`src/rtl/encode.sv`:
```
// Hamming single-error-correcting encoder: two-stage valid/ready pipeline that emits
// codewords (parity at power-of-two positions) XORed with a per-word fault-injection mask.
`timescale 1ns/1ps
module encode #(
  parameter int unsigned data_width     = 16,
  parameter int unsigned encoding_width = 21
) (
  input  logic                      clk,
  input  logic                      rst,
  input  logic                      valid_in,
  output logic                      ready_in,
  input  logic [data_width-1:0]     data_in,
  input  logic [encoding_width-1:0] err_inject,
  output logic                      valid_out,
  input  logic                      ready_out,
  output logic [encoding_width-1:0] encoded_data,
  output logic [15:0]               word_count
);

  localparam int unsigned ParityBits = encoding_width - data_width;

  if (encoding_width <= data_width ||
      (64'd1 << ParityBits) < (64'(encoding_width) + 64'd1)) begin : g_bad_width
    $error("encode: encoding_width must be data_width + r with 2^r >= data_width + r + 1");
  end

  // Hamming positions (1-based) whose index has bit k set.
  function automatic logic [encoding_width-1:0] cover_mask(input int unsigned k);
    logic [encoding_width-1:0] m;
    m = '0;
    for (int unsigned p = 1; p <= encoding_width; p++) begin
      if (((p >> k) & 32'd1) != 32'd0) m[p-1] = 1'b1;
    end
    return m;
  endfunction

  logic                      r_s1_v;
  logic [data_width-1:0]     r_s1_data;
  logic [encoding_width-1:0] r_s1_mask;
  logic                      r_valid_out;
  logic [encoding_width-1:0] r_encoded;
  logic [15:0]               r_word_count;

  logic                      w_s2_adv;
  logic                      w_s1_accept;
  logic [encoding_width-1:0] w_code;

  assign w_s2_adv    = !r_valid_out || ready_out;
  assign ready_in    = !r_s1_v || w_s2_adv;
  assign w_s1_accept = valid_in && ready_in;

  always_comb begin
    int unsigned w_di;
    w_code = '0;
    w_di   = 0;
    for (int unsigned p = 1; p <= encoding_width; p++) begin
      if ((p & (p - 32'd1)) != 32'd0) begin
        w_code[p-1] = r_s1_data[w_di];
        w_di++;
      end
    end
    // Parity slots are still zero here, so each XOR covers data bits only.
    for (int unsigned k = 0; k < ParityBits; k++) begin
      w_code[(32'd1 << k) - 32'd1] = ^(w_code & cover_mask(k));
    end
  end

  always_ff @(posedge clk or posedge rst) begin
    if (rst) begin
      r_s1_v    <= 1'b0;
      r_s1_data <= '0;
      r_s1_mask <= '0;
    end else if (w_s1_accept) begin
      r_s1_v    <= 1'b1;
      r_s1_data <= data_in;
      r_s1_mask <= err_inject;
    end else if (w_s2_adv) begin
      r_s1_v <= 1'b0;
    end
  end

  always_ff @(posedge clk or posedge rst) begin
    if (rst) begin
      r_valid_out  <= 1'b0;
      r_encoded    <= '0;
      r_word_count <= '0;
    end else begin
      if (w_s2_adv) begin
        r_valid_out <= r_s1_v;
        if (r_s1_v) r_encoded <= w_code ^ r_s1_mask;
      end
      if (r_valid_out && ready_out) r_word_count <= r_word_count + 16'd1;
    end
  end

  assign valid_out    = r_valid_out;
  assign encoded_data = r_encoded;
  assign word_count   = r_word_count;

endmodule

```
`config.mk`:
```
export PLATFORM = ihp-sg13g2
export DESIGN_NAME = encode
export DESIGN_NICKNAME = d
export VERILOG_FILES = /design/src/rtl/encode.sv
export SDC_FILE = /design/constraint.sdc
export NUM_CORES = 1
export LEC_CHECK = 0
export BUFFER_PORTS_ARGS = -buffer_cell sg13g2_buf_2
export CORE_MARGIN = 20
export CORE_UTILIZATION = 45
export DETAILED_ROUTE_END_ITERATION = 12
export GPL_TIMING_DRIVEN = 0
export PLACE_DENSITY = 0.69
export SYNTH_ARGS = -nofsm -noshare
export SYNTH_HDL_FRONTEND = slang
export SYNTH_SLANG_ARGS = --single-unit
```
`constraint.sdc`:
```
create_clock -name clk -period 1.8 [get_ports clk]
set_input_delay 0.18 -clock clk [delete_from_list [all_inputs] [get_ports clk]]
set_output_delay 0.18 -clock clk [all_outputs]
set_load 0.02 [all_outputs]
```
==> results of run 1 <==
power groups by stage:
stage	Combinational [W]	Sequential, W	Clock [W]
finish	0.000924	0.00289	0.00110
global route	0.00101	0.00293	0.00119
CTS	0.000940	0.00290	0.00113
detailed placement	0.000936	0.00292	0
global placement	0.000909	0.00291	0
floorplan	0.000489	0.00301	0
worst register-to-register path, delay by kind of cell, from the launching register on:
kind	cells	stage delay, ns
buffers and inverters	4	0.71
flip-flops	1	0.25
multiplexers	1	0.23
AND/OR/NAND/NOR	2	0.25
area by class of cell:
class | instances | area [sq um] | share of cell area, %
inverter | 3 | 16.33 | 0.2241
sequential | 76 | 3723 | 51.10
multi-input combinational | 167 | 2199 | 30.18
buffer | 8 | 65.32 | 0.8964
clock inverter | 4 | 21.77 | 0.2988
clock buffer | 17 | 391.9 | 5.378
timing repair buffer | 100 | 869.1 | 11.93
per-layer routing:
| metal | vias to the layer above | GRT usage (%) | part of all wire [%] |
|---|---|---|---|
| Metal1 | 1157 | - | - |
| Metal2 | 921 | 15.96 | 54 |
| Metal3 | 8 | 10.26 | 46 |
| Metal4 | 0 | 0 | 0.35 |
| Metal5 | - | 0 | 0 |
flip-flops by register name, indices dropped and copies added, names as in the netlist:
register	flops
r_s1_data	16
r_s1_v	1
word_count	16
encoded_data	21
valid_out	1
r_s1_mask	21
logic make-up after synthesis:
kind of cell	count (synthesis)	synth area share, %
AND/OR/NAND/NOR	45	6.497
XOR/XNOR	64	15.47
AO/OA/AOI/OAI	19	2.871
flip-flops	76	62.01
multiplexers	39	11.79
buffers and inverters	11	1.360
how the worst max path moves through the flow:
stage	startpoint	cells after the start	to	slack (ns)
after floorplan	rst	1	encoded_data[0]$_DFFE_PP0P_	0.09
after global placement	rst	2	r_s1_mask[14]$_DFFE_PP0P_	-0.45
after detailed placement	ready_out	8	r_s1_mask[3]$_DFFE_PP0P_	0.22
after CTS	valid_out$_DFFE_PP0P_	7	r_s1_mask[2]$_DFFE_PP0P_	0.24
after global routing	valid_out$_DFFE_PP0P_	7	r_s1_mask[3]$_DFFE_PP0P_	0.13
final	valid_out$_DFFE_PP0P_	7	r_s1_mask[16]$_DFFE_PP0P_	0.25
cells in the final DEF (no fill, tap or decap):
cell type        instances
sg13g2_nand3_1           4
sg13g2_inv_1             7
sg13g2_buf_1            25
sg13g2_buf_2            83
sg13g2_xor2_1            4
sg13g2_nor4_1            1
sg13g2_dfrbpq_1         76
sg13g2_xnor2_1          60
sg13g2_and2_1            1
sg13g2_o21ai_1          19
sg13g2_nor2_2            1
sg13g2_nand2b_1          3
sg13g2_nand4_1           6
sg13g2_nand3b_1          1
sg13g2_buf_4             1
sg13g2_nor2_1            1
sg13g2_and4_1            1
sg13g2_buf_8            16
sg13g2_or4_1             1
sg13g2_mux2_1           39
sg13g2_nand2_1          25
per-stage QoR:
stage | hold WS [ns] | setup slack, ns
detailed placement | 0.2734 | 0.2242
global route | 0.007114 | 0.1307
global placement | 0.2701 | -0.4474
CTS | 0.01659 | 0.2353
finish | 0.02277 | 0.2530
floorplan | 0.2735 | 0.09096
==> impl_results.rst, run 1 <==
.. list-table::
   :header-rows: 1

   * - Metric
     - Value
   * - Status
     - finished, violations left
   * - Violations in the final reports
     - fanout limit
   * - Routed Metal3 length
     - 4.960 mm
   * - Final instance count without filler cells
     - 375
   * - Max FO, Critical Path
     - 8
   * - Vertical die dimension
     - 155.5 um
   * - Longest Clk Path Bufs
     - 2
   * - Critical-path cell with the highest stage delay
     - sg13g2_dfrbpq_1
   * - Data arrival at the endpoint of the critical path
     - 1.76 ns
   * - Avg Synthesized Cell Area
     - 23.64 sq um
   * - Syn Std Cell Area
     - 6004 sq um
   * - Area inside the core boundary
     - 12,630 sq um
   * - Cell types occupying the most area after synthesis
     - sg13g2_dfrbpq_1 62%, sg13g2_xnor2_1 15%, sg13g2_mux2_1 12%
   * - Initial DRC Count
     - 75
   * - Kind of critical path
     - reg -> reg
   * - Worst relative slew slack
     - 89.19%
   * - Max-capacitance violation count
     - 0
   * - Placement Rows
     - 29
   * - Most numerous cell in the Yosys netlist
     - sg13g2_dfrbpq_1
   * - Worst voltage drop across the vdd grid
     - 11.53 mV
   * - Count of antenna diodes in the layout
     - 0
   * - Total routing resource utilization after global routing
     - 6.386%
   * - Clk pin slew, worst setup/hold paths
     - 0.03 ns
   * - Setup Buffers After CTS
     - 0
   * - Power Total
     - 0.004919 W
   * - Most frequently used flop master after synthesis
     - sg13g2_dfrbpq_1
   * - DRT Wirelength
     - 10.84 mm
   * - Clock Latency Late Sink
     - 0.33 ns
   * - Fraction of final layout cells with drive strength greater than 1
     - 26.93%
   * - Crit end category
     - flop
   * - Area post-placement
     - 6873 sq um
   * - Floorplan die area
     - 24,180 sq um
   * - Crit Reg-Reg Startpoint
     - valid_out$_DFFE_PP0P_
   * - Pins over their fanout limit
     - 1
   * - Cell depth of the worst flop-to-flop path
     - 7
   * - Number of cells produced by synthesis
     - 254
   * - Number of setup violations in the final report
     - 0
   * - Clock tree from TritonCTS
     - done
   * - Number of nets in the layout
     - 414
   * - Syn Nets
     - 295
   * - Global route overflow
     - 0
   * - Horizontal die dimension
     - 155.5 um
   * - Final-report max-slew violation count
     - 0
   * - Number of vias per cell after detailed routing
     - 5.563
   * - Cell-by-cell listing of the critical path
     - nand3b_1 -> nand2_1 -> buf_2 -> buf_1 -> buf_2 -> buf_1 -> mux2_1
   * - Final worst clock skew
     - 0.003222 ns
   * - Maximum clock rate
     - 646.4 MHz
   * - Total CTS buffers
     - 17
   * - CP Launch Type
     - flop
   * - Routed length per placed instance
     - 28.91 um
   * - H-tree depth reported by CTS
     - 4
   * - Synthesis Warnings
     - 1
   * - Input/output buffers
     - 79
   * - Global-route wire length before repair
     - 16.44 mm
   * - Area share of the leading cell type in the synthesized netlist
     - 62.01%
   * - Delay of the slowest cell on the worst path
     - 0.25 ns
   * - Filler cell count
     - 663
   * - Total number of tap cells
     - 0
   * - Worst min path class
     - in -> reg
   * - Number of sinks driven by the clock tree
     - 76
   * - # hold bufs at CTS
     - 0
   * - Setup Total Neg Slack
     - 0 ns
   * - Total via count after detailed routing
     - 2,086
   * - #FFs+latches synth
     - 76
   * - First drt pass iteration count
     - 4
   * - P per Cell Area
     - 675.0 nW/um^2
   * - Worst Hold Launch
     - valid_in
   * - Top cell types by occurrence after synthesis
     - 76 x sg13g2_dfrbpq_1, 60 x sg13g2_xnor2_1, 39 x sg13g2_mux2_1, 25 x sg13g2_nand2_1, 19 x sg13g2_o21ai_1
   * - Worst reg2reg path endpoint
     - r_s1_mask[16]$_DFFE_PP0P_
   * - Drt drc
     - 0
   * - Net switching component of the power
     - 0.001060 W
   * - Sum of Metal4 wire segment lengths after detailed routing
     - 38 um
   * - Count of instances resized after the clock tree is built
     - 0
   * - Required time of the critical path
     - 2.01 ns
   * - Leakage component of the power
     - 381.5 nW
   * - Initial Utilization
     - 47.54%
   * - Kind of cell adding the most delay to the critical path
     - buffers and inverters
   * - Placer Congestion
     - 0.5194
   * - Flop pwr share
     - 58.8%
   * - Cell-internal power
     - 0.003858 W
   * - Unrepaired setup endpoints after global routing
     - false
   * - Via count of the first global-routing pass
     - 2,346
   * - Pin count of the biggest net entering global routing
     - 17
   * - Gate power share
     - 18.8%
   * - Crit share post-route
     - 85.94%
   * - Placed Instances
     - 354
   * - Synthesis-to-finish area growth
     - 21.37%
   * - Hold-critical path depth
     - 2
   * - Sequential cell area fraction in the yosys report
     - 62.01%
   * - Post-synthesis cell type with the largest combined area
     - sg13g2_dfrbpq_1
   * - Remaining number of nets flagged by the antenna check after routing
     - 0
   * - Final cell utilization of the core
     - 57.70%
   * - Worst Hold Endpoint
     - r_s1_v$_DFFE_PP0P_
   * - Crit path buffers/inverters
     - 4
   * - Least-Margin Pin Slew
     - 0.2710 ns
   * - Final hold violation count
     - 0
   * - Num ports
     - 80
   * - Dpl hpwl
     - 8.567 mm
   * - Net switching fraction of the power
     - 21.56%
   * - Detailed-routing wirelength on Metal2
     - 5.842 mm
   * - Relative contribution of the clock network to total power
     - 22.4%
   * - Unique cell type count in the Yosys netlist
     - 19
   * - Antenna violations before repair
     - 0
   * - Buffer type at the clock tree root
     - sg13g2_buf_4
   * - Reg-to-reg slack, setup
     - 0.25 ns
   * - Post-route cell area
     - 7287 sq um
   * - Final critical-path required period
     - 1.547 ns
Note: power is estimated with default switching activity, not from simulation.
==> run 2, diff against run 1 <==
ABC_AREA = 1   (was unset)
PLACE_DENSITY = 0.68   (was 0.69)
==> impl_results.rst, run 2 <==
.. list-table::
   :header-rows: 1

   * - Metric
     - Value
   * - Pins over their fanout limit
     - 1
   * - Post-route cell area
     - 7936 sq um
   * - Final cell utilization of the core
     - 56.44%
   * - Number of sinks driven by the clock tree
     - 76
   * - Floorplan die area
     - 25,770 sq um
   * - Commonest cells after routing, fill and taps aside
     - 84 x sg13g2_buf_2, 76 x sg13g2_dfrbpq_1, 63 x sg13g2_nand2_1, 45 x sg13g2_xnor2_1, 35 x sg13g2_nor2_1
   * - Avg Synthesized Cell Area
     - 18.16 sq um
   * - Multi-input gate area
     - 2569 sq um
   * - Max FO, Critical Path
     - 8
   * - Number of vias per cell after detailed routing
     - 5.408
   * - Buffer type at the clock tree root
     - sg13g2_buf_4
   * - Top cell types by occurrence after synthesis
     - 76 x sg13g2_dfrbpq_1, 63 x sg13g2_nand2_1, 45 x sg13g2_xnor2_1, 35 x sg13g2_nor2_1, 34 x sg13g2_a21oi_1
   * - Vertical die dimension
     - 160.5 um
   * - Total number of tap cells
     - 0
   * - Kind of critical path
     - reg -> reg
   * - Clock Latency Late Sink
     - 0.34 ns
   * - Placed Instances
     - 460
   * - Unique cell type count in the Yosys netlist
     - 21
   * - Maximum clock rate
     - 720.1 MHz
   * - Most numerous cell in the Yosys netlist
     - sg13g2_dfrbpq_1
   * - Area inside the core boundary
     - 14,060 sq um
   * - Num ports
     - 80
   * - P per Cell Area
     - 659.2 nW/um^2
   * - Synthesis Warnings
     - 1
   * - Routed Metal3 length
     - 5.675 mm
   * - Leakage component of the power
     - 432.8 nW
   * - Number of nets in the layout
     - 527
   * - Placer Congestion
     - 0.5138
   * - Required time of the critical path
     - 2.01 ns
   * - Area share of the leading cell type in the synthesized netlist
     - 56.94%
   * - Worst voltage drop across the vdd grid
     - 7.000 mV
   * - Global-route wire length before repair
     - 19.05 mm
   * - Synthesis-to-finish area growth
     - 21.37%
   * - H-tree depth reported by CTS
     - 4
   * - #FFs+latches synth
     - 76
   * - Drt drc
     - 0
   * - Combined flip-flop and latch cell area
     - 3723 sq um
   * - Area post-placement
     - 7408 sq um
   * - Number of setup violations in the final report
     - 0
   * - Count of antenna diodes in the layout
     - 0
   * - Final worst clock skew
     - 0.005838 ns
   * - Total routing resource utilization after global routing
     - 6.738%
   * - Clock tree from TritonCTS
     - done
   * - Final hold violation count
     - 0
   * - Syn Std Cell Area
     - 6539 sq um
   * - Most frequently used flop master after synthesis
     - sg13g2_dfrbpq_1
   * - Setup Total Neg Slack
     - 0 ns
   * - Initial DRC Count
     - 97
   * - Worst relative slew slack
     - 88.17%
   * - Least-Margin Pin Slew
     - 0.2966 ns
   * - DRT Wirelength
     - 12.48 mm
   * - Antenna violations before repair
     - 0
   * - Commonest non-fill, non-tap cell in the layout
     - sg13g2_buf_2
   * - Sum of Metal4 wire segment lengths after detailed routing
     - 92 um
   * - Unrepaired setup endpoints after global routing
     - false
   * - Longest Clk Path Bufs
     - 2
   * - Remaining number of nets flagged by the antenna check after routing
     - 0
   * - First drt pass iteration count
     - 4
   * - Data arrival at the endpoint of the critical path
     - 1.60 ns
   * - Via count of the first global-routing pass
     - 2,792
   * - Input/output buffers
     - 79
   * - Max-capacitance violation count
     - 0
   * - Syn Nets
     - 401
   * - Total via count after detailed routing
     - 2,639
   * - Cell types occupying the most area after synthesis
     - sg13g2_dfrbpq_1 57%, sg13g2_xnor2_1 10%, sg13g2_nand2_1 7.0%
   * - Placement Rows
     - 31
   * - Pin count of the biggest net entering global routing
     - 17
   * - Initial Utilization
     - 46.50%
   * - Total CTS buffers
     - 17
   * - Dpl hpwl
     - 9.863 mm
   * - Final critical-path required period
     - 1.389 ns
   * - Clk pin slew, worst setup/hold paths
     - 0.03 ns
   * - Number of cells produced by synthesis
     - 360
   * - Sequential cell area fraction in the yosys report
     - 56.94%
   * - Routed length per placed instance
     - 25.58 um
   * - Filler cell count
     - 754
   * - Crit end category
     - flop
   * - Detailed-routing wirelength on Metal2
     - 6.712 mm
   * - Final-report max-slew violation count
     - 0
   * - Worst min path class
     - in -> reg
   * - Hold-critical path depth
     - 3
   * - Fraction of final layout cells with drive strength greater than 1
     - 22.34%
   * - Global route overflow
     - 0
   * - Crit share post-route
     - 77.15%
   * - Horizontal die dimension
     - 160.5 um
   * - Violations in the final reports
     - fanout limit
   * - CP Launch Type
     - flop
   * - Post-synthesis cell type with the largest combined area
     - sg13g2_dfrbpq_1
   * - Final instance count without filler cells
     - 488
   * - Status
     - finished, violations left
   * - Cell depth of the worst flop-to-flop path
     - 6
[run 2: cell count changes after synthesis, sizes merged, moves of 2 or more]
| cell | delta |
|---|---|
| mux2 | -16 |
| xnor2 | -15 |
| xor2 | +5 |
| nor2b | +2 |
| buf | +2 |
| a21oi | +34 |
| nand2 | +41 |
| inv | +27 |
| nand3 | +14 |
| o21ai | -18 |
| nor2 | +35 |
| nand4 | -4 |
| nor3 | +3 |
[run 2: per-layer routing]
layer,vias up,share of wire (%),global-route usage [%]
Metal5,-,0,0
Metal4,0,0.74,0
Metal3,22,45,11.30
Metal2,1146,54,16.21
Metal1,1471,-,-
[run 2: cell type report]
cell class              instances  share of cell area, %
inverters                      30                  2.080
plain buffers                  10                  1.029
flip-flops and latches         76                  46.91
multi-input cells             244                  32.37
clock inverters                 4                 0.2743
repair buffers                107                  12.39
clock buffers                  17                  4.938
[run 2: logic make-up after synthesis]
group           count (synthesis)  share of synthesized area, %
simple gates                  131                         15.87
compound gates                 36                         5.050
mux                            23                         6.382
flops                          76                         56.94
xor+xnor                       54                         11.99
buf+inv                        40                         3.774
[run 2: timing repair]
action,CTS,global route
hold buffers,1,6
resized for setup,0,0
setup buffers,0,0
endpoints found under the hold margin,1,6
[run 2: worst paths after layout]
kind / from / end / slack (ns)
max: valid_out$_DFFE_PP0P_ / r_s1_mask[9]$_DFFE_PP0P_ / 0.41
min: data_in[15] / r_s1_data[15]$_DFFE_PP0P_ / 0.02
max reg2reg: valid_out$_DFFE_PP0P_ / r_s1_mask[9]$_DFFE_PP0P_ / 0.41
min reg2reg: word_count[15]$_DFFE_PP0P_ / word_count[15]$_DFFE_PP0P_ / 0.28
max in group asynchronous: rst / encoded_data[2]$_DFFE_PP0P_ / 0.98
min in group asynchronous: rst / r_s1_data[9]$_DFFE_PP0P_ / 0.25
[run 2: stage by stage]
step | setup WS, ns | total power [W] | hold slack [ns]
after floorplan | 0.09096 | 0.003711 | 0.2753
after global placement | -0.4509 | 0.004101 | 0.2705
after detailed placement | 0.3419 | 0.004143 | 0.2718
after CTS | 0.3625 | 0.005274 | 0.008695
after global routing | 0.2744 | 0.005471 | 0.001539
final | 0.4112 | 0.005231 | 0.02492
[run 2: power breakdown]
part           internal, W  switching [W]  total [W]
Sequential         0.00277       0.000195    0.00297
Clock             0.000676       0.000438    0.00111
Combinational     0.000521       0.000627    0.00115
Total              0.00397        0.00126    0.00523
[run 2: worst max-delay path, stage by stage, from the launching register on]
cell and delay [ns]:
sg13g2_dfrbpq_1 0.23, sg13g2_nand3_1 0.19, sg13g2_nand2_1 0.07, sg13g2_buf_2 0.14
sg13g2_buf_2 0.14, sg13g2_buf_1 0.27, sg13g2_mux2_1 0.23
==> run 3, diff against run 2 <==
ABC_AREA = 0   (was 1)
PLACE_DENSITY = 0.67   (was 0.68)
clock period = 1.38 ns   (was 1.8 ns; I/O delays follow)
==> impl_results.rst, run 3 (synthesis gave the netlist of run 1 again) <==
.. list-table::
   :header-rows: 1

   * - Metric
     - Value
   * - Final-report max-slew violation count
     - 0
   * - Clk pin slew, worst setup/hold paths
     - 0.03 ns
   * - Total CTS buffers
     - 17
   * - Placer Congestion
     - 0.5094
   * - Detailed-routing wirelength on Metal2
     - 6.253 mm
   * - Worst min path class
     - in -> reg
   * - Kind of critical path
     - reg -> reg
   * - P per Cell Area
     - 819.5 nW/um^2
   * - Vertical die dimension
     - 155.5 um
   * - Commonest non-fill, non-tap cell in the layout
     - sg13g2_buf_2
   * - Top Layer Used
     - Metal4
   * - Area post-placement
     - 6875 sq um
   * - Routed length per placed instance
     - 27.70 um
   * - Violations in the final reports
     - fanout limit
   * - Clock tree from TritonCTS
     - done
   * - Worst relative slew slack
     - 88.62%
   * - Crit end category
     - flop
   * - Number of sinks driven by the clock tree
     - 76
   * - Final critical-path required period
     - 1.276 ns
   * - Leakage component of the power
     - 358.0 nW
   * - Sum of Metal4 wire segment lengths after detailed routing
     - 38 um
   * - Routed Metal3 length
     - 5.148 mm
   * - Placed Instances
     - 354
   * - Dpl hpwl
     - 8.653 mm
   * - Maximum clock rate
     - 784.0 MHz
   * - H-tree depth reported by CTS
     - 4
   * - Synthesis-to-finish area growth
     - 31.97%
   * - Number of nets in the layout
     - 452
   * - CP Launch Type
     - flop
   * - Total number of tap cells
     - 0
   * - Least-Margin Pin Slew
     - 0.2854 ns
   * - Unrepaired setup endpoints after global routing
     - false
   * - Number of vias per cell after detailed routing
     - 5.489
   * - DRT Wirelength
     - 11.44 mm
   * - Worst voltage drop across the vdd grid
     - 8.674 mV
   * - Final worst clock skew
     - 0.007989 ns
   * - Commonest cells after routing, fill and taps aside
     - 84 x sg13g2_buf_2, 76 x sg13g2_dfrbpq_1, 60 x sg13g2_xnor2_1, 39 x sg13g2_mux2_1, 37 x sg13g2_dlygate4sd3_1
   * - Longest Clk Path Bufs
     - 2
   * - Count of antenna diodes in the layout
     - 0
   * - Cell depth of the worst flop-to-flop path
     - 7
   * - Total via count after detailed routing
     - 2,267
   * - Data arrival at the endpoint of the critical path
     - 1.49 ns
   * - Required time of the critical path
     - 1.59 ns
   * - Number of setup violations in the final report
     - 0
   * - Drt drc
     - 0
   * - Num ports
     - 80
   * - Buffer type at the clock tree root
     - sg13g2_buf_4
   * - Status
     - finished, violations left
   * - Max-capacitance violation count
     - 0
   * - Placement Rows
     - 29
   * - Fraction of final layout cells with drive strength greater than 1
     - 25.67%
   * - Final hold violation count
     - 0
   * - Antenna violations before repair
     - 0
   * - Pins over their fanout limit
     - 1
   * - First drt pass iteration count
     - 4
   * - Input/output buffers
     - 79
   * - Remaining number of nets flagged by the antenna check after routing
     - 0
   * - Final Hold Slack
     - 0.01175 ns
   * - Hold-critical path depth
     - 2
   * - Final instance count without filler cells
     - 413
   * - Clock Latency Late Sink
     - 0.34 ns
   * - Max FO, Critical Path
     - 8
   * - Global route overflow
     - 0
   * - Pin count of the biggest net entering global routing
     - 17
   * - Floorplan die area
     - 24,180 sq um
   * - Area inside the core boundary
     - 12,630 sq um
   * - Horizontal die dimension
     - 155.5 um
   * - Crit share post-route
     - 92.43%
   * - Initial Utilization
     - 47.54%
   * - Post-route cell area
     - 7923 sq um
   * - Initial DRC Count
     - 84
   * - Global-route wire length before repair
     - 17.86 mm
   * - Via count of the first global-routing pass
     - 2,555
   * - Total routing resource utilization after global routing
     - 6.864%
## run 3: layout make-up
cell class              count  area (sq um)
repair buffers            138          1504
multi-input cells         167          2199
inverters                   3         18.14
clock inverters             4         21.77
fillers                   613          4705
flip-flops and latches     76          3723
clock buffers              17         391.9
plain buffers               8         65.32
## run 3: final timing paths
path / startpoint / to / slack (ns)
min reg2reg: word_count[15]$_DFFE_PP0P_ / word_count[15]$_DFFE_PP0P_ / 0.28
min in group asynchronous: rst / r_s1_mask[6]$_DFFE_PP0P_ / 0.15
max in group asynchronous: rst / word_count[3]$_DFFE_PP0P_ / 0.49
max reg2reg: valid_out$_DFFE_PP0P_ / r_s1_mask[16]$_DFFE_PP0P_ / 0.10
min: data_in[15] / r_s1_data[15]$_DFFE_PP0P_ / 0.01
max: valid_out$_DFFE_PP0P_ / r_s1_mask[16]$_DFFE_PP0P_ / 0.10
## run 3: power by group
| part | switching (W) | total (W) | internal [W] |
|---|---|---|---|
| clock network | 0.000563 | 0.00145 | 0.000882 |
| registers | 0.000228 | 0.00378 | 0.00355 |
| logic | 0.000608 | 0.00127 | 0.000664 |
| total | 0.00140 | 0.00649 | 0.00509 |
## run 3: stage by stage
step	setup WS [ns]	total power (W)	utilization [%]	setup TNS (ns)
detailed placement	-0.1771	0.005028	54.44	-3.931
global placement	0.01980	0.004976	53.23	0
finish	0.1045	0.006493	62.74	0
CTS	0.01988	0.006549	62.43	0
floorplan	0.1678	0.004562	-	0
global route	0.01918	0.006780	62.74	0
## run 3: worst max-delay path: stages, from the launching register on
cell and delay (ns):
sg13g2_dfrbpq_1 0.24, sg13g2_nand3b_1 0.16, sg13g2_nand2_1 0.07, sg13g2_buf_2 0.10
sg13g2_buf_4 0.13, sg13g2_buf_2 0.11, sg13g2_buf_2 0.17, sg13g2_mux2_1 0.19
## run 3: timing repair
| item | CTS | global route |
|---|---|---|
| hold buffers | 36 | 1 |
| resized for setup | 4 | 3 |
| endpoints found under the hold margin | 36 | 1 |
| endpoints found under the setup margin | 24 | 23 |
| setup buffers | 0 | 1 |
| pin swaps | 0 | 1 |
## run 3: layer usage
| metal | track usage (%) | up-vias |
|---|---|---|
| Metal1 | - | 1236 |
| Metal3 | 10.87 | 10 |
| Metal2 | 17.36 | 1021 |
| Metal5 | 0 | - |
| Metal4 | 0 | 0 |
